File: src/rtl/mem_port_arbiter.sv
// Round-robin arbiter and IDLE/ACCESS/DONE sequencer for the unified memory port
// shared by the multicycle core and the loader/debug port.
module mem_port_arbiter #(
  parameter int WIDTH   = 32,
  parameter int TIMEOUT = 255
) (
  input  logic             clk,
  input  logic             reset,
  input  logic             core_req,
  input  logic             core_we,
  input  logic [WIDTH-1:0] core_addr,
  input  logic [WIDTH-1:0] core_wdata,
  output logic [WIDTH-1:0] core_rdata,
  output logic             core_ack,
  output logic             core_err,
  output logic             stall,
  input  logic             ldr_req,
  input  logic             ldr_we,
  input  logic [WIDTH-1:0] ldr_addr,
  input  logic [WIDTH-1:0] ldr_wdata,
  output logic [WIDTH-1:0] ldr_rdata,
  output logic             ldr_ack,
  output logic             ldr_err,
  output logic             mem_req,
  output logic             mem_we,
  output logic [WIDTH-1:0] mem_addr,
  output logic [WIDTH-1:0] mem_wdata,
  input  logic [WIDTH-1:0] mem_rdata,
  input  logic             mem_ready,
  output logic             busy
);

  typedef enum logic [1:0] {IDLE, ACCESS, DONE} stateType;

  localparam logic [7:0] WD_LAST = 8'(TIMEOUT - 1);

  stateType         stateReg, stateNext;
  logic             winnerReg, winnerNext;       // 1 = loader, 0 = core
  logic             lastGrantReg, lastGrantNext;
  logic             errReg, errNext;
  logic [7:0]       wdReg, wdNext;
  logic             weReg, weNext;
  logic [WIDTH-1:0] addrReg, addrNext;
  logic [WIDTH-1:0] wdataReg, wdataNext;
  logic [WIDTH-1:0] coreRdataReg, coreRdataNext;
  logic [WIDTH-1:0] ldrRdataReg, ldrRdataNext;
  logic             grantLdr;

  always_ff @(posedge clk or negedge reset) begin
    if (!reset) begin
      stateReg     <= IDLE;
      winnerReg    <= 1'b0;
      lastGrantReg <= 1'b1;
      errReg       <= 1'b0;
      wdReg        <= '0;
      weReg        <= 1'b0;
      addrReg      <= '0;
      wdataReg     <= '0;
      coreRdataReg <= '0;
      ldrRdataReg  <= '0;
    end else begin
      stateReg     <= stateNext;
      winnerReg    <= winnerNext;
      lastGrantReg <= lastGrantNext;
      errReg       <= errNext;
      wdReg        <= wdNext;
      weReg        <= weNext;
      addrReg      <= addrNext;
      wdataReg     <= wdataNext;
      coreRdataReg <= coreRdataNext;
      ldrRdataReg  <= ldrRdataNext;
    end
  end

  always_comb begin
    stateNext     = stateReg;
    winnerNext    = winnerReg;
    lastGrantNext = lastGrantReg;
    errNext       = errReg;
    wdNext        = wdReg;
    weNext        = weReg;
    addrNext      = addrReg;
    wdataNext     = wdataReg;
    coreRdataNext = coreRdataReg;
    ldrRdataNext  = ldrRdataReg;
    // On a tie the loader wins only if the core was served last.
    grantLdr      = ldr_req & (~core_req | ~lastGrantReg);

    case (stateReg)
      IDLE: begin
        if (core_req || ldr_req) begin
          winnerNext = grantLdr;
          weNext     = grantLdr ? ldr_we    : core_we;
          addrNext   = grantLdr ? ldr_addr  : core_addr;
          wdataNext  = grantLdr ? ldr_wdata : core_wdata;
          wdNext     = '0;
          errNext    = 1'b0;
          stateNext  = ACCESS;
        end
      end
      ACCESS: begin
        if (mem_ready) begin
          if (!weReg) begin
            if (winnerReg) ldrRdataNext  = mem_rdata;
            else           coreRdataNext = mem_rdata;
          end
          errNext   = 1'b0;
          stateNext = DONE;
        end else if (wdReg == WD_LAST) begin
          // Hung access: a timed-out read returns zero, a write leaves rdata alone.
          if (!weReg) begin
            if (winnerReg) ldrRdataNext  = '0;
            else           coreRdataNext = '0;
          end
          errNext   = 1'b1;
          stateNext = DONE;
        end else begin
          wdNext = wdReg + 8'd1;
        end
      end
      DONE: begin
        lastGrantNext = winnerReg;
        stateNext     = IDLE;
      end
      default: stateNext = IDLE;
    endcase
  end

  assign mem_req    = (stateReg == ACCESS);
  assign mem_we     = weReg & mem_req;
  assign mem_addr   = addrReg;
  assign mem_wdata  = wdataReg;
  assign busy       = (stateReg != IDLE);
  assign core_ack   = (stateReg == DONE) & ~winnerReg;
  assign ldr_ack    = (stateReg == DONE) &  winnerReg;
  assign core_err   = core_ack & errReg;
  assign ldr_err    = ldr_ack & errReg;
  assign core_rdata = coreRdataReg;
  assign ldr_rdata  = ldrRdataReg;
  assign stall      = core_req & ~core_ack;

endmodule

File: config.mk
export PLATFORM = asap7
export DESIGN_NAME = mem_port_arbiter
export DESIGN_NICKNAME = d
export VERILOG_FILES = /design/src/rtl/mem_port_arbiter.sv
export SDC_FILE = /design/constraint.sdc
export NUM_CORES = 1
export LEC_CHECK = 0
export BUFFER_PORTS_ARGS = -buffer_cell BUFx2_ASAP7_75t_R
export CORE_MARGIN = 1
export CORE_UTILIZATION = 40
export CORNER = TC
export DETAILED_ROUTE_END_ITERATION = 10
export PLACE_DENSITY = 0.67
export SYNTH_ARGS = -nofsm -noshare
export SYNTH_HDL_FRONTEND = slang
export SYNTH_SLANG_ARGS = --single-unit
export TNS_END_PERCENT = 30
File: constraint.sdc
# times in ps, capacitances in fF
create_clock -name clk -period 565 [get_ports clk]
set_input_delay 56.5 -clock clk [delete_from_list [all_inputs] [get_ports clk]]
set_output_delay 56.5 -clock clk [all_outputs]
set_load 5 [all_outputs]
File: asap7_excerpts/config.mk
# From asap7/config.mk (excerpt)
# The design's config.mk overrides what is set with ?=.
export DONT_USE_CELLS          = *x1p*_ASAP7* *xp*_ASAP7*
export DONT_USE_CELLS          += SDF* ICG*
export MIN_ROUTING_LAYER       ?= M2
export MIN_CLK_ROUTING_LAYER   ?= M4
export MAX_ROUTING_LAYER       ?= M7
File: asap7_excerpts/tech.lef
# From asap7/lef/asap7_tech_1x_201209.lef (excerpt)
LAYER M1
  TYPE ROUTING ;
  DIRECTION VERTICAL ;
  PITCH 0.036 ;
  WIDTH 0.018 ;
END M1
LAYER M2
  TYPE ROUTING ;
  DIRECTION HORIZONTAL ;
  WIDTH 0.018 ;
  PITCH 0.045 0.036 ;
END M2
LAYER M3
  TYPE ROUTING ;
  DIRECTION VERTICAL ;
  PITCH 0.036 ;
  WIDTH 0.018 ;
END M3
LAYER M4
  TYPE ROUTING ;
  DIRECTION HORIZONTAL ;
  PITCH 0.048 ;
  WIDTH 0.024 ;
END M4
LAYER M5
  TYPE ROUTING ;
  DIRECTION VERTICAL ;
  PITCH 0.048 ;
  WIDTH 0.024 ;
END M5
LAYER M6
  TYPE ROUTING ;
  DIRECTION HORIZONTAL ;
  PITCH 0.064 ;
  WIDTH 0.032 ;
END M6
LAYER M7
  TYPE ROUTING ;
  DIRECTION VERTICAL ;
  PITCH 0.064 ;
  WIDTH 0.032 ;
  TYPE ROUTING ;
  DIRECTION VERTICAL ;
END M7
# From asap7/lef/asap7sc7p5t_28_R_1x_220121a.lef (excerpt)
SITE asap7sc7p5t
  CLASS CORE ;
  SIZE 0.054 BY 0.270 ;
END asap7sc7p5t
File: asap7_excerpts/setRC.tcl
# From asap7/setRC.tcl (excerpt)
# kohm/um and fF/um, for estimates until the routed wires are extracted.
set_layer_rc -layer M2 -resistance 4.62311E-02 -capacitance 1.84542E-01
set_layer_rc -layer M3 -resistance 3.63251E-02 -capacitance 1.53955E-01
set_layer_rc -layer M4 -resistance 2.03083E-02 -capacitance 1.89434E-01
set_layer_rc -layer M5 -resistance 1.93005E-02 -capacitance 1.71593E-01
set_layer_rc -layer M6 -resistance 1.18619E-02 -capacitance 1.76146E-01
set_layer_rc -layer M7 -resistance 1.25311E-02 -capacitance 1.47030E-01
set_wire_rc -signal -resistance 3.23151E-02 -capacitance 1.73323E-01
set_wire_rc -clock -resistance 5.13971E-02 -capacitance 1.44549E-01
File: asap7_excerpts/cells.lib
/* An excerpt, not the whole library; the values are those that the flow read. It holds, for a
   selection of cell families, the type with the most instances after synthesis (run 1). It also
   covers part of the worst setup path after layout (run 1). Some of that path's arcs have their
   delay table, with only the index points near the path's slews and loads. Further tables are
   examples, with their first few index points only. All files have the units and conditions of the
   first. Everything else is left out. */
/* asap7/lib/NLDM/asap7sc7p5t_AO_RVT_TT_nldm_211120.lib.gz */
library (asap7sc7p5t_AO_RVT_TT_nldm_211120) {
  delay_model : table_lookup;
  capacitive_load_unit (1,ff);
  leakage_power_unit : "1pW";
  time_unit : "1ps";
  voltage_unit : "1V";
  nom_temperature : 25;
  nom_voltage : 0.7;
  operating_conditions (PVT_0P7V_25C) {
    process : 1;
    temperature : 25;
    voltage : 0.7;
  }
  cell (AO211x2_ASAP7_75t_R) {
    area : 0.23328;
    leakage_power () {
      value : 187.765;
    }
    pin (Y) {
      direction : output;
      function : "(A1 * A2) + (B) + (C)";
    }
    pin (A1) {
      direction : input;
      capacitance : 0.904652;
      rise_capacitance : 0.889725;
      fall_capacitance : 0.904652;
    }
    pin (A2) {
      direction : input;
      capacitance : 0.85239;
      rise_capacitance : 0.844793;
      fall_capacitance : 0.85239;
    }
    pin (B) {
      direction : input;
      capacitance : 0.820134;
      rise_capacitance : 0.806436;
      fall_capacitance : 0.820134;
    }
    pin (C) {
      direction : input;
      capacitance : 0.859869;
      rise_capacitance : 0.859869;
      fall_capacitance : 0.858046;
    }
  }
}
/* asap7/lib/NLDM/asap7sc7p5t_INVBUF_RVT_TT_nldm_220122.lib.gz */
library (asap7sc7p5t_INVBUF_RVT_TT_nldm_211120) {
  lu_table_template (delay_template_7x7_x1) {
    variable_1 : input_net_transition;
    variable_2 : total_output_net_capacitance;
  }
  cell (BUFx2_ASAP7_75t_R) {
    area : 0.0729;
    pin (Y) {
      direction : output;
      function : "A";
      timing () {
        related_pin : "A";
        timing_sense : positive_unate;
        timing_type : combinational;
        cell_rise (delay_template_7x7_x1) {
          index_1 ("5, 10");
          index_2 ("1.44, 2.88, 5.76, 11.52");
          values ( \
            "17.1391, 20.4947, 26.5415, 38.1179", \
            "18.9382, 22.2233, 28.3809, 39.8884" \
          );
        }
      }
    }
    pin (A) {
      direction : input;
      capacitance : 0.534279;
      rise_capacitance : 0.534279;
      fall_capacitance : 0.53423;
    }
  }
  cell (INVx1_ASAP7_75t_R) {
    area : 0.04374;
    leakage_power () {
      value : 51.1588;
    }
    pin (Y) {
      direction : output;
      function : "!A";
      timing () {
        related_pin : "A";
        timing_sense : negative_unate;
        timing_type : combinational;
        cell_rise (delay_template_7x7_x1) {
          index_1 ("20, 40, 80");
          index_2 ("2.88, 5.76");
          values ( \
            "21.1646, 32.4575", \
            "28.2361, 39.9619", \
            "38.7407, 54.3196" \
          );
        }
      }
    }
    pin (A) {
      direction : input;
      capacitance : 0.619928;
      rise_capacitance : 0.619928;
      fall_capacitance : 0.619647;
    }
  }
}
/* asap7/lib/NLDM/asap7sc7p5t_OA_RVT_TT_nldm_211120.lib.gz */
library (asap7sc7p5t_OA_RVT_TT_nldm_211120) {
  cell (OA21x2_ASAP7_75t_R) {
    area : 0.10206;
    leakage_power () {
      value : 177.822;
    }
    pin (Y) {
      direction : output;
      function : "(A1 * B) + (A2 * B)";
    }
    pin (A1) {
      direction : input;
      capacitance : 0.554684;
      rise_capacitance : 0.547145;
      fall_capacitance : 0.554684;
    }
    pin (A2) {
      direction : input;
      capacitance : 0.584891;
      rise_capacitance : 0.583924;
      fall_capacitance : 0.584891;
    }
    pin (B) {
      direction : input;
      capacitance : 0.572654;
      rise_capacitance : 0.572654;
      fall_capacitance : 0.565111;
    }
  }
}
/* asap7/lib/NLDM/asap7sc7p5t_SEQ_RVT_TT_nldm_220123.lib */
library (asap7sc7p5t_SEQ_RVT_TT_nldm_220123) {
  lu_table_template (delay_template_7x7) {
    variable_1 : input_net_transition;
    variable_2 : total_output_net_capacitance;
  }
  power_lut_template (passive_power_template_7x1) {
    variable_1 : input_transition_time;
  }
  cell (DFFASRHQNx1_ASAP7_75t_R) {
    area : 0.37908;
    leakage_power () {
      value : 288.555;
    }
    pin (QN) {
      direction : output;
      function : "IQN";
      timing () {
        related_pin : "CLK";
        timing_sense : non_unate;
        timing_type : rising_edge;
        cell_fall (delay_template_7x7) {
          index_1 ("5, 10, 20, 40");
          index_2 ("2.88, 5.76");
          values ( \
            "67.2161, 80.6453", \
            "68.9454, 82.3745", \
            "72.3062, 85.7377", \
            "77.9739, 91.4094" \
          );
        }
      }
    }
    pin (CLK) {
      direction : input;
      capacitance : 0.462899;
      rise_capacitance : 0.462899;
      fall_capacitance : 0.461096;
      internal_power () {
        when : "(!D * !RESETN * !SETN * !QN)";
        rise_power (passive_power_template_7x1) {
          index_1 ("5, 10, 20");
          values ( \
            "0.267014, 0.264108, 0.259228" \
          );
        }
      }
    }
    pin (D) {
      direction : input;
      capacitance : 0.561679;
      rise_capacitance : 0.561679;
      fall_capacitance : 0.558755;
    }
    pin (RESETN) {
      direction : input;
      capacitance : 0.73979;
      rise_capacitance : 0.73979;
      fall_capacitance : 0.737324;
    }
    pin (SETN) {
      direction : input;
      capacitance : 1.07945;
      rise_capacitance : 1.07724;
      fall_capacitance : 1.07945;
    }
    ff (IQN,IQNN) {
      clear : "!SETN";
      clocked_on : "CLK";
      next_state : "!D";
      preset : "!RESETN";
    }
  }
}
/* asap7/lib/NLDM/asap7sc7p5t_SIMPLE_RVT_TT_nldm_211120.lib.gz */
library (asap7sc7p5t_SIMPLE_RVT_TT_nldm_211120) {
  lu_table_template (delay_template_7x7_x1) {
    variable_1 : input_net_transition;
    variable_2 : total_output_net_capacitance;
  }
  cell (AND2x2_ASAP7_75t_R) {
    area : 0.08748;
    pin (Y) {
      direction : output;
      function : "(A * B)";
      timing () {
        related_pin : "B";
        timing_sense : positive_unate;
        timing_type : combinational;
        cell_rise (delay_template_7x7_x1) {
          index_1 ("20, 40, 80");
          index_2 ("1.44, 2.88, 5.76");
          values ( \
            "24.0901, 27.6689, 33.958", \
            "29.1856, 32.8519, 39.2134", \
            "35.9253, 39.6315, 46.0417" \
          );
        }
      }
    }
    pin (A) {
      direction : input;
      capacitance : 0.483326;
      rise_capacitance : 0.483326;
      fall_capacitance : 0.470103;
    }
    pin (B) {
      direction : input;
      capacitance : 0.526322;
      rise_capacitance : 0.526025;
      fall_capacitance : 0.526322;
    }
  }
  cell (AND3x1_ASAP7_75t_R) {
    area : 0.08748;
    pin (Y) {
      direction : output;
      function : "(A * B * C)";
      timing () {
        related_pin : "B";
        timing_sense : positive_unate;
        timing_type : combinational;
        cell_rise (delay_template_7x7_x1) {
          index_1 ("40, 80, 160");
          index_2 ("1.44, 2.88, 5.76");
          values ( \
            "34.1009, 40.6426, 52.5282", \
            "39.9638, 46.6283, 58.6928", \
            "48.1499, 54.9234, 67.0659" \
          );
        }
      }
    }
    pin (A) {
      direction : input;
      capacitance : 0.589755;
      rise_capacitance : 0.589102;
      fall_capacitance : 0.589755;
    }
    pin (B) {
      direction : input;
      capacitance : 0.553015;
      rise_capacitance : 0.553015;
      fall_capacitance : 0.541101;
    }
    pin (C) {
      direction : input;
      capacitance : 0.55229;
      rise_capacitance : 0.55229;
      fall_capacitance : 0.539277;
    }
  }
}
* Use of the excerpt's cells after synthesis (run 1) *
cells by type
  library cell      number  total area (µm²)
  INVx1             144     6.299
  DFFASRHQNx1       142     53.829
  OA21x2            68      6.940
  AO211x2           65      15.163
  BUFx2             55      4.010
  AND3x1            11      0.962
  AND2x2            5       0.437
  other types (22)  181     20.295
  total             671     107.936

* Cell delays on the worst setup path of the routed design (run 1) *
Extracted parasitics: loads include the wires, and delays are computed at the effective capacitance, not at the whole load.

launch
  kind = register to output
  launch clock arrival = 83.9 ps

arc by arc
  library cell  arc        edge in and out  input wire delay (ps)  input slew (ps)  fanout  output load (fF)  arc delay (ps)
  DFFASRHQNx1   CLK to QN  rise to fall     0.0                    16.6             6       5.27              81.9
  INVx1         A to Y     fall to rise     0.7                    55.8             7       5.35              43.6
  AND3x1        B to Y     rise to rise     0.2                    58.6             4       4.41              49.5
  AND2x2        B to Y     rise to rise     0.3                    46.6             1       0.69              28.4
  BUFx2         A to Y     rise to rise     0.1                    9.7              1       5.11              26.6

end of the path
  arrival = 315.7 ps
  required time = 508.5 ps
  path slack = 192.8 ps

==> results of run 1 <==
[path summary, 6_finish.rpt]
| kind | startpoint | end | depth (start not counted) |
|---|---|---|---|
| worst max-delay path | stateReg[1] | core_err | 4 |
| worst min-delay path | core_addr[19] | mem_addr[19] | 3 |
| worst max register to register | stateReg[0] | mem_addr[21] | 5 |
| worst min register to register | ldr_rdata[4] | ldr_rdata[4] | 2 |
| max in group asynchronous | reset | mem_wdata[20] | 3 |
| min in group asynchronous | reset | ldr_rdata[15] | 2 |
[cell usage after synthesis, drive strengths merged]
cell	count	area (um2)
AND4	1	0.102
DFFASRHQN	142	53.8
AO211	65	15.2
NOR3	1	0.160
AND5	1	0.117
OAI22	1	0.146
OR2	1	0.0875
AND3	11	0.962
NOR2	7	0.612
AOI21	2	0.233
AO33	1	0.146
AO32	64	7.46
OAI21	2	0.233
XOR2	1	0.160
AO21	8	0.729
TIEHI	1	0.0437
OR3	2	0.175
AO221	2	0.292
OA211	66	7.70
BUF	66	4.97
OA21	68	6.94
INV	144	6.30
OR5	1	0.117
NAND2	4	0.408
AND2	5	0.437
OR4	4	0.408
[per-layer routing]
layer  global-route usage [%]  routed length, um
M6                          0                  0
M4                       6.57                467
M7                          0                  0
M3                       17.5               1230
M2                       22.0                989
M5                       2.86                108
[per-stage QoR]
step	hold WS, ps	cells	power [mW]
2_1_floorplan	29.8	812	1.22
3_3_place_gp	67.5	1176	1.43
3_5_place_dp	68.0	1176	1.43
4_1_cts	5.23	1240	1.72
5_1_grt	3.83	1241	1.77
6_report	8.54	1241	1.71
[power breakdown]
part           internal, mW  total (mW)  switching [mW]
Sequential            0.487       0.535          0.0479
Combinational         0.348       0.892           0.544
Clock                 0.147       0.286           0.139
Total                 0.981        1.71           0.731
[layout make-up]
class	count	share of cell area, %
timing repair buffer	343	17.5
sequential	142	37.4
clock buffer	18	2.48
clock inverter	14	1.76
tap	120	2.43
multi-input combinational	318	29.7
tie	142	4.31
inverter	144	4.38
[cell families (layout without fill, tap and decap cells)]
group                  Yosys count  count (layout)  synth area share (%)
AO/OA/AOI/OAI                  279             279                  36.2
XOR/XNOR                         1               1                 0.149
buffers and inverters          210             519                  10.4
flip-flops                     142             142                  49.9
other                            1             142                0.0405
AND/OR/NAND/NOR                 38              38                  3.32
[sequential cells by signal, indices dropped and copies added, names as in the netlist]
signal / flops
errReg: 1
wdReg: 8
weReg: 1
mem_addr: 32
mem_wdata: 32
core_rdata: 32
winnerReg: 1
lastGrantReg: 1
ldr_rdata: 32
stateReg: 2
[critical path: stages, from the launching register on]
cell and delay (ps):
DFFASRHQNx1 82, INVx1 44, AND3x1 50, AND2x2 28, BUFx2 27
==> results.cfg, run 1 <==
[die]
initial_utilization_pct = 40.7
die_w_um = 18.4
die_h_um = 18.4
ios = 303
die_area_um2 = 340
row_count = 60
core_area_um2 = 265

[cells_and_area]
antenna_cells = 0
drive_gt1_share_pct = 52.3
nets = 1275
final_common_cell = BUFx2
multi_input_area_um2 = 42.8
layout_common_cells = BUFx2 (334), INVx1 (143), DFFASRHQNx1 (142), TIEHIx1 (142), OA21x2 (68)
fillers = 1414
syn_to_final_growth_pct = 33.4
fin_util_pct = 54.3
final_area_um2 = 144
final-seq-area_um2 = 53.8

[synthesis]
ys_seq_area_share_pct = 49.9
synth_cells = 671
syn_avg_cell_area_um2 = 0.161
synth_cell_types = 29
syn-cell-area_um2 = 108
ys_warn_count = 1
ys_ff_latch = 142

[critical_path]
critPathKind = flop to output port
worstPathRequired_ps = 508
cp-end-kind = output port
ff2ff_setup_slack_ps = 195
critPathMaxFanout = 7
worst-endpoint-arrival_ps = 316
startpoint_type = flop

[routing]
wl_per_cell_um = 2.25
firstDrtPassIters = 4
routed-via-count = 8574
totalWireLength_um = 2790
remaining_drc_errors = 0
ant_nets = 0
drt-initial-drc-count = 271
avgViaCountPerCell = 6.91

[place]
dpl_cell_area_um2 = 136
preCtsSetupSlack_ps = 191
dp_hpwl_um = 1950
port_buffers = 302
gp_congestion = 0.561

[sta]
final_hold_viol_count = 0
tightest_slew_ps = 259
fmaxAchievable_mhz = 2690
setup_tns_ps = 0
setup_violations = 0
min_period_over_period_pct = 65.9
rsz0062_at_grt = no
relSlewSlack_pct = 18.9
clock_skew_ps = 5.64
slew_viol_final = 0
period_minus_slack_ps = 372
finalWorstSetupSlack_ps = 193

[global_route]
grt_max_degree = 81
grt_pass1_wl_um = 4290
grt_pass1_vias = 7983
grt_remaining_overflow = 0
grt_usage_pct = 9.79

[clock_tree]
ctsHoldBuffers = 32
cts_resized = 0
insertion_delay_ps = 84
cts_buffers = 17
cts_tree = done
cts.path.max_buffers = 2
postCtsSetupRepairBufs = 0
cts_max_level = 4
clkSinkCount = 142
clock-root-buffer = BUFx4
clkTransAtPathRegs_ps = 19

[run]
max_cap_violations = 0

[run_status]
status = complete, no violations

[min_path]
hp-class = input pin to flop

[power]
peakVddDrop_uv = 4960
power_leakage_nw = 93.3
p_per_area_nw_per_um2 = 11900
Note: power is estimated with default switching activity, not from simulation.
==> inputs of run 2 (changes only) <==
--- a/config.mk
+++ b/config.mk
@@ -5,12 +5,13 @@
 export SDC_FILE = /design/constraint.sdc
 export NUM_CORES = 1
 export LEC_CHECK = 0
+export ABC_AREA = 1
 export BUFFER_PORTS_ARGS = -buffer_cell BUFx2_ASAP7_75t_R
 export CORE_MARGIN = 1
 export CORE_UTILIZATION = 40
 export CORNER = TC
 export DETAILED_ROUTE_END_ITERATION = 10
-export PLACE_DENSITY = 0.67
+export PLACE_DENSITY = 0.68
 export SYNTH_ARGS = -nofsm -noshare
 export SYNTH_HDL_FRONTEND = slang
 export SYNTH_SLANG_ARGS = --single-unit
==> constraint.sdc (replaced) <==
# times in ps, capacitances in fF
create_clock -name clk -period 310 [get_ports clk]
set_input_delay 31 -clock clk [delete_from_list [all_inputs] [get_ports clk]]
set_output_delay 31 -clock clk [all_outputs]
set_load 5 [all_outputs]
==> results.cfg, run 2 <==
[die]
ios = 303
die_w_um = 19.6
die_area_um2 = 384
row_count = 64
core_area_um2 = 303
initial_utilization_pct = 40.9
die_h_um = 19.6

[synthesis]
yosysMostFrequentCell = INVx1
ys_top_cells_by_count = INVx1 (145), DFFASRHQNx1 (142), AOI21x1 (132)
syn_avg_cell_area_um2 = 0.149
synth_area_leaders = DFFASRHQNx1 (43%), NOR2x2 (13%), AOI21x1 (12%), AOI22x1 (7.6%), NAND2x1 (5.4%)
ys_seq_area_share_pct = 43.4
syn-cell-area_um2 = 124
ys_dominant_reg_cell = DFFASRHQNx1
synth_top_area_share_pct = 43.4
synth_cell_types = 27
synth_area_leader_cell = DFFASRHQNx1
synthArstFlopShare_pct = 100
ys_warn_count = 1
ys_ff_latch = 142
synth_cells = 831

[cells_and_area]
drive_gt1_share_pct = 53.9
final_common_cell = BUFx2
layout_common_cells = BUFx2 (653), INVx1 (144), DFFASRHQNx1 (142), TIEHIx1 (142), AOI21x1 (132)
antenna_cells = 0
fillers = 1480
nets = 1794
final-seq-area_um2 = 53.8
multi_input_area_um2 = 58.0
syn_to_final_growth_pct = 49.8

[critical_path]
worst-endpoint-arrival_ps = 380
cp-end-kind = flop
slowest_delay_ps = 77
critPathMaxFanout = 44
critPathKind = flop to flop
cpLargestDelayFamily = buffers and inverters
worstPathRequired_ps = 375
cpMostUsedCell = BUFx3
worstPathCellList = BUFx3 -> NAND2x2 -> AO21x2 -> BUFx6f -> BUFx24 -> AOI21x1 -> AOI22x1 -> BUFx3
startpoint_type = flop
cp.buffers_inverters = 4
crit_slowest_cell = DFFASRHQNx1

[sta]
final_hold_viol_count = 0
setup_tns_ps = -24.1
clock_skew_ps = 6.00
slew_viol_final = 0
rsz0062_at_grt = yes
period_minus_slack_ps = 315
fmaxAchievable_mhz = 3170
setup_violations = 10
finalWorstSetupSlack_ps = -5.14
tightest_slew_ps = 183
min_period_over_period_pct = 102
fin_hold_ws_ps = 3.62
relSlewSlack_pct = 42.8

[power]
sw_frac_of_total_pct = 46.7
seq_power_share_pct = 26.9
power.switching_mw = 1.91
internal_power_mw = 2.18
power_leakage_nw = 134
pwr-share-clk_pct = 12.8
p_per_area_nw_per_um2 = 22000
peakVddDrop_uv = 5810
p_comb_share_pct = 60.3

[clock_tree]
cts_buffers = 17
clkSinkCount = 142
clock-root-buffer = BUFx4
cts.path.max_buffers = 2
cts_tree = done
insertion_delay_ps = 85
cts_max_level = 4
clkTransAtPathRegs_ps = 18

[global_route]
grt_remaining_overflow = 0
grt_pass1_vias = 10300
grt_max_degree = 67
grt_usage_pct = 10.6
grt_pass1_wl_um = 5180

[routing]
drt-initial-drc-count = 171
ant_nets = 0
totalWireLength_um = 3410
remaining_drc_errors = 0
routed-via-count = 10700
wl_m2_um = 1110
route.m4.wl_um = 303
avgViaCountPerCell = 6.03
wl_per_cell_um = 1.93
firstDrtPassIters = 4
wl_m3_um = 1780

[run]
max_cap_violations = 0

[min_path]
hp-class = input pin to flop

[place]
gp_congestion = 0.556
port_buffers = 302
dp_hpwl_um = 2260

[run_status]
violations = setup timing
status = finished, violations left
==> run 2: cell count changes after synthesis, moves of 65 or more <==
cell	before	now
AOI21x1	2	132
NOR2x2	0	111
NAND2x1	3	77
OA21x2	68	1
OA211x2	66	0
AO211x2	65	0
AOI22x1	0	65
==> run 2: what timing repair did <==
action / CTS / global route
pin swaps: 0 / 3
setup buffers: 2 / 5
gates resized for setup: 0 / 3
hold buffers: 284 / 69
hold endpoints to repair: 164 / 50
endpoints found under the setup margin: 1 / 41
==> run 2: logic make-up after synthesis <==
kind of cell,Yosys count,synth area share [%]
other,1,0.0353
AOI/OAI and AO/OA,216,21.7
xor gates and xnor gates,4,0.517
buffers and inverters,201,9.89
and+or+nand+nor,267,24.5
DFF,142,43.4
==> run 2: per-layer routing <==
| layer | part of all wire, % | vias up | global-route usage, % |
|---|---|---|---|
| M4 | 8.9 | 222 | 3.04 |
| M2 | 32 | 5683 | 21.8 |
| M1 | - | 4042 | - |
| M3 | 52 | 715 | 22.4 |
| M6 | 0 | 0 | 0 |
| M7 | 0 | - | 0 |
| M5 | 6.3 | 0 | 4.34 |
==> run 2: area by class of cell <==
class                      instances  area share [%]
inverter                         148            3.55
clock inverter                     8           0.361
timing repair buffer             689            28.2
multi-input combinational        487            31.2
tap                              128            2.01
clock buffer                      23            2.34
sequential                       142            29.0
tie                              142            3.34
==> run 2: worst register-to-register path, stage by stage (launching register included) <==
cell and delay (ps):
DFFASRHQNx1 77, BUFx3 31, NAND2x2 15, AO21x2 28
BUFx6f 22, BUFx24 27, AOI21x1 54, AOI22x1 22
BUFx3 20
==> run 2: final timing paths <==
check	cells after the start	end	slack [ps]	from
worst max-delay path	8	mem_addr[27]	-5	stateReg[1]
worst min-delay path	5	mem_wdata[6]	4	core_wdata[6]
worst max register to register	8	mem_addr[27]	-5	stateReg[1]
worst min register to register	1	mem_wdata[25]	58	mem_wdata[25]
max in group asynchronous	4	lastGrantReg	186	reset
min in group asynchronous	4	wdReg[3]	9	reset
==> run 2: through the flow <==
step | instances | worst slack [ps] | area [um2] | utilization, % | power, mW
detailed placement | 1376 | 10.8 | 154 | 50.9 | 3.34
floorplan | 972 | 10.8 | 130 | - | 2.85
global route | 1767 | -5.38 | 186 | 61.3 | 4.22
finish | 1767 | -5.14 | 186 | 61.3 | 4.08
global placement | 1376 | 19.2 | 154 | 50.9 | 3.32
CTS | 1693 | 0.300 | 180 | 59.4 | 4.04
==> run 2: power groups by stage <==
stage | Sequential, mW | Clock (mW) | Combinational, mW
after floorplan | 1.09 | 0 | 1.76
after global placement | 1.11 | 0 | 2.21
after detailed placement | 1.11 | 0 | 2.23
after CTS | 1.10 | 0.526 | 2.42
after global routing | 1.11 | 0.544 | 2.56
final | 1.10 | 0.522 | 2.46
==> inputs of run 3 (changes only) <==
--- a/config.mk
+++ b/config.mk
@@ -11,7 +11,7 @@
 export CORE_UTILIZATION = 40
 export CORNER = TC
 export DETAILED_ROUTE_END_ITERATION = 10
-export PLACE_DENSITY = 0.68
+export PLACE_DENSITY = 0.66
 export SYNTH_ARGS = -nofsm -noshare
 export SYNTH_HDL_FRONTEND = slang
 export SYNTH_SLANG_ARGS = --single-unit
==> constraint.sdc (replaced) <==
# times in ps, capacitances in fF
create_clock -name clk -period 324 [get_ports clk]
set_input_delay 32.4 -clock clk [delete_from_list [all_inputs] [get_ports clk]]
set_output_delay 32.4 -clock clk [all_outputs]
set_load 5 [all_outputs]
==> results.cfg, run 3 (synthesis gave the netlist of run 2 again) <==
[cells_and_area]
antenna_cells = 0
multi_input_area_um2 = 57.9
final-seq-area_um2 = 53.8
fin_util_pct = 60.6
drive_gt1_share_pct = 53.3
nets = 1775
syn_to_final_growth_pct = 48.2
layout_common_cells = BUFx2 (641), INVx1 (144), DFFASRHQNx1 (142), TIEHIx1 (142), AOI21x1 (132)
fillers = 1536
final_common_cell = BUFx2

[die]
die_area_um2 = 384
row_count = 64
core_area_um2 = 303
initial_utilization_pct = 40.9
die_h_um = 19.6
die_w_um = 19.6
ios = 303

[critical_path]
startpoint = stateReg[1]
critPathMaxFanout = 6
critPathKind = flop to output port
worstReg2RegEnd = mem_wdata[10]
r2r-start = stateReg[0]
startpoint_type = flop
worst-endpoint-arrival_ps = 278
worstRegToRegCells = 8
worstPathRequired_ps = 292
ff2ff_setup_slack_ps = 19
cp-end-kind = output port

[power]
peakVddDrop_uv = 5580
p_per_area_nw_per_um2 = 21400
power.total_mw = 3.93
power_leakage_nw = 131

[min_path]
holdPathStages = 5
min_from = ldr_we
hold_end = weReg
hp-class = input pin to flop

[routing]
totalWireLength_um = 3270
wl_per_cell_um = 1.87
remaining_drc_errors = 0
firstDrtPassIters = 4
avgViaCountPerCell = 5.99
ant_nets = 0
routed-via-count = 10500
drt-initial-drc-count = 241

[clock_tree]
cts_buffers = 17
clkSinkCount = 142
cts_tree = done
insertion_delay_ps = 86
clock-root-buffer = BUFx4
cts_max_level = 4
cts.path.max_buffers = 2
clkTransAtPathRegs_ps = 17

[global_route]
grt_usage_pct = 10.3
grt_pass1_wl_um = 5030
grt_max_degree = 71
grt_pass1_vias = 10200
grt_remaining_overflow = 0

[sta]
fin_hold_ws_ps = 4.50
period_minus_slack_ps = 310
fmaxAchievable_mhz = 3220
slew_viol_final = 0
min_period_over_period_pct = 95.7
setup_violations = 0
tightest_slew_ps = 158
finalWorstSetupSlack_ps = 13.9
final_hold_viol_count = 0
clock_skew_ps = 6.22
relSlewSlack_pct = 50.6
setup_tns_ps = 0

[run_status]
status = complete, no violations

[place]
dp_hpwl_um = 2180
preCtsSetupSlack_ps = 30.6
gp_congestion = 0.558
port_buffers = 302

[run]
max_cap_violations = 0
run 3: cell count changes in the layout (fill, tap and decap cells not counted):
cell     delta
NAND2x1     +1
INVx6       -1
BUFx3       -3
NAND2x2     -1
BUFx10      +5
BUFx6f      -4
INVx3       -3
INVx2       -1
BUFx2      -12
BUFx24      -2
run 3: through the flow:
stage / cells / instance area (um2)
2_1_floorplan: 972 / 130
3_3_place_gp: 1375 / 154
3_5_place_dp: 1375 / 154
4_1_cts: 1686 / 179
5_1_grt: 1746 / 184
6_report: 1746 / 184
run 3: area by class of cell:
cell class	count	area share (%)
Timing Repair Buffer	670	27.4
Multi-Input combinational cell	487	31.5
Tie cell	142	3.38
Sequential cell	142	29.3
Clock buffer	26	2.63
Clock inverter	3	0.143
Inverter	148	3.60
Tap cell	128	2.03
run 3: worst max-delay path by stage:
stage | to | slack [ps] | depth (start not counted)
CTS | mem_addr[1] | 7 | 7
floorplan | weReg | 25 | 7
detailed placement | core_rdata[6] | 31 | 8
global placement | core_rdata[5] | 34 | 8
global route | mem_req | -0.9 | 4
finish | mem_req | 14 | 4
run 3: repair_timing:
action	4_1_cts	5_1_grt
hold endpoints to repair	151	56
resized for setup	0	1
endpoints found under the setup margin	0	13
hold buffers	282	56
setup buffers	0	4
run 3: per-layer routing:
| metal | routed length [um] | vias up | track usage [%] | part of all wire (%) |
|---|---|---|---|---|
| M1 | - | 4002 | - | - |
| M2 | 1060 | 5595 | 20.2 | 32 |
| M3 | 1690 | 631 | 21.7 | 52 |
| M4 | 276 | 228 | 3.38 | 8.4 |
| M5 | 240 | 0 | 5.09 | 7.3 |
| M6 | 0 | 0 | 0 | 0 |
| M7 | 0 | - | 0 | 0 |
run 3: worst max-delay path, stage by stage, from the launching register on:
cell         delay [ps]
DFFASRHQNx1          73
BUFx3                29
NAND2x2              25
INVx3                25
BUFx2                36
run 3: where the power goes:
part           internal (mW)  switching [mW]  total [mW]  leakage [nW]
clock                  0.305           0.202       0.507          7.35
combinational          0.903            1.47        2.37          97.5
sequential             0.913           0.138        1.05          25.7
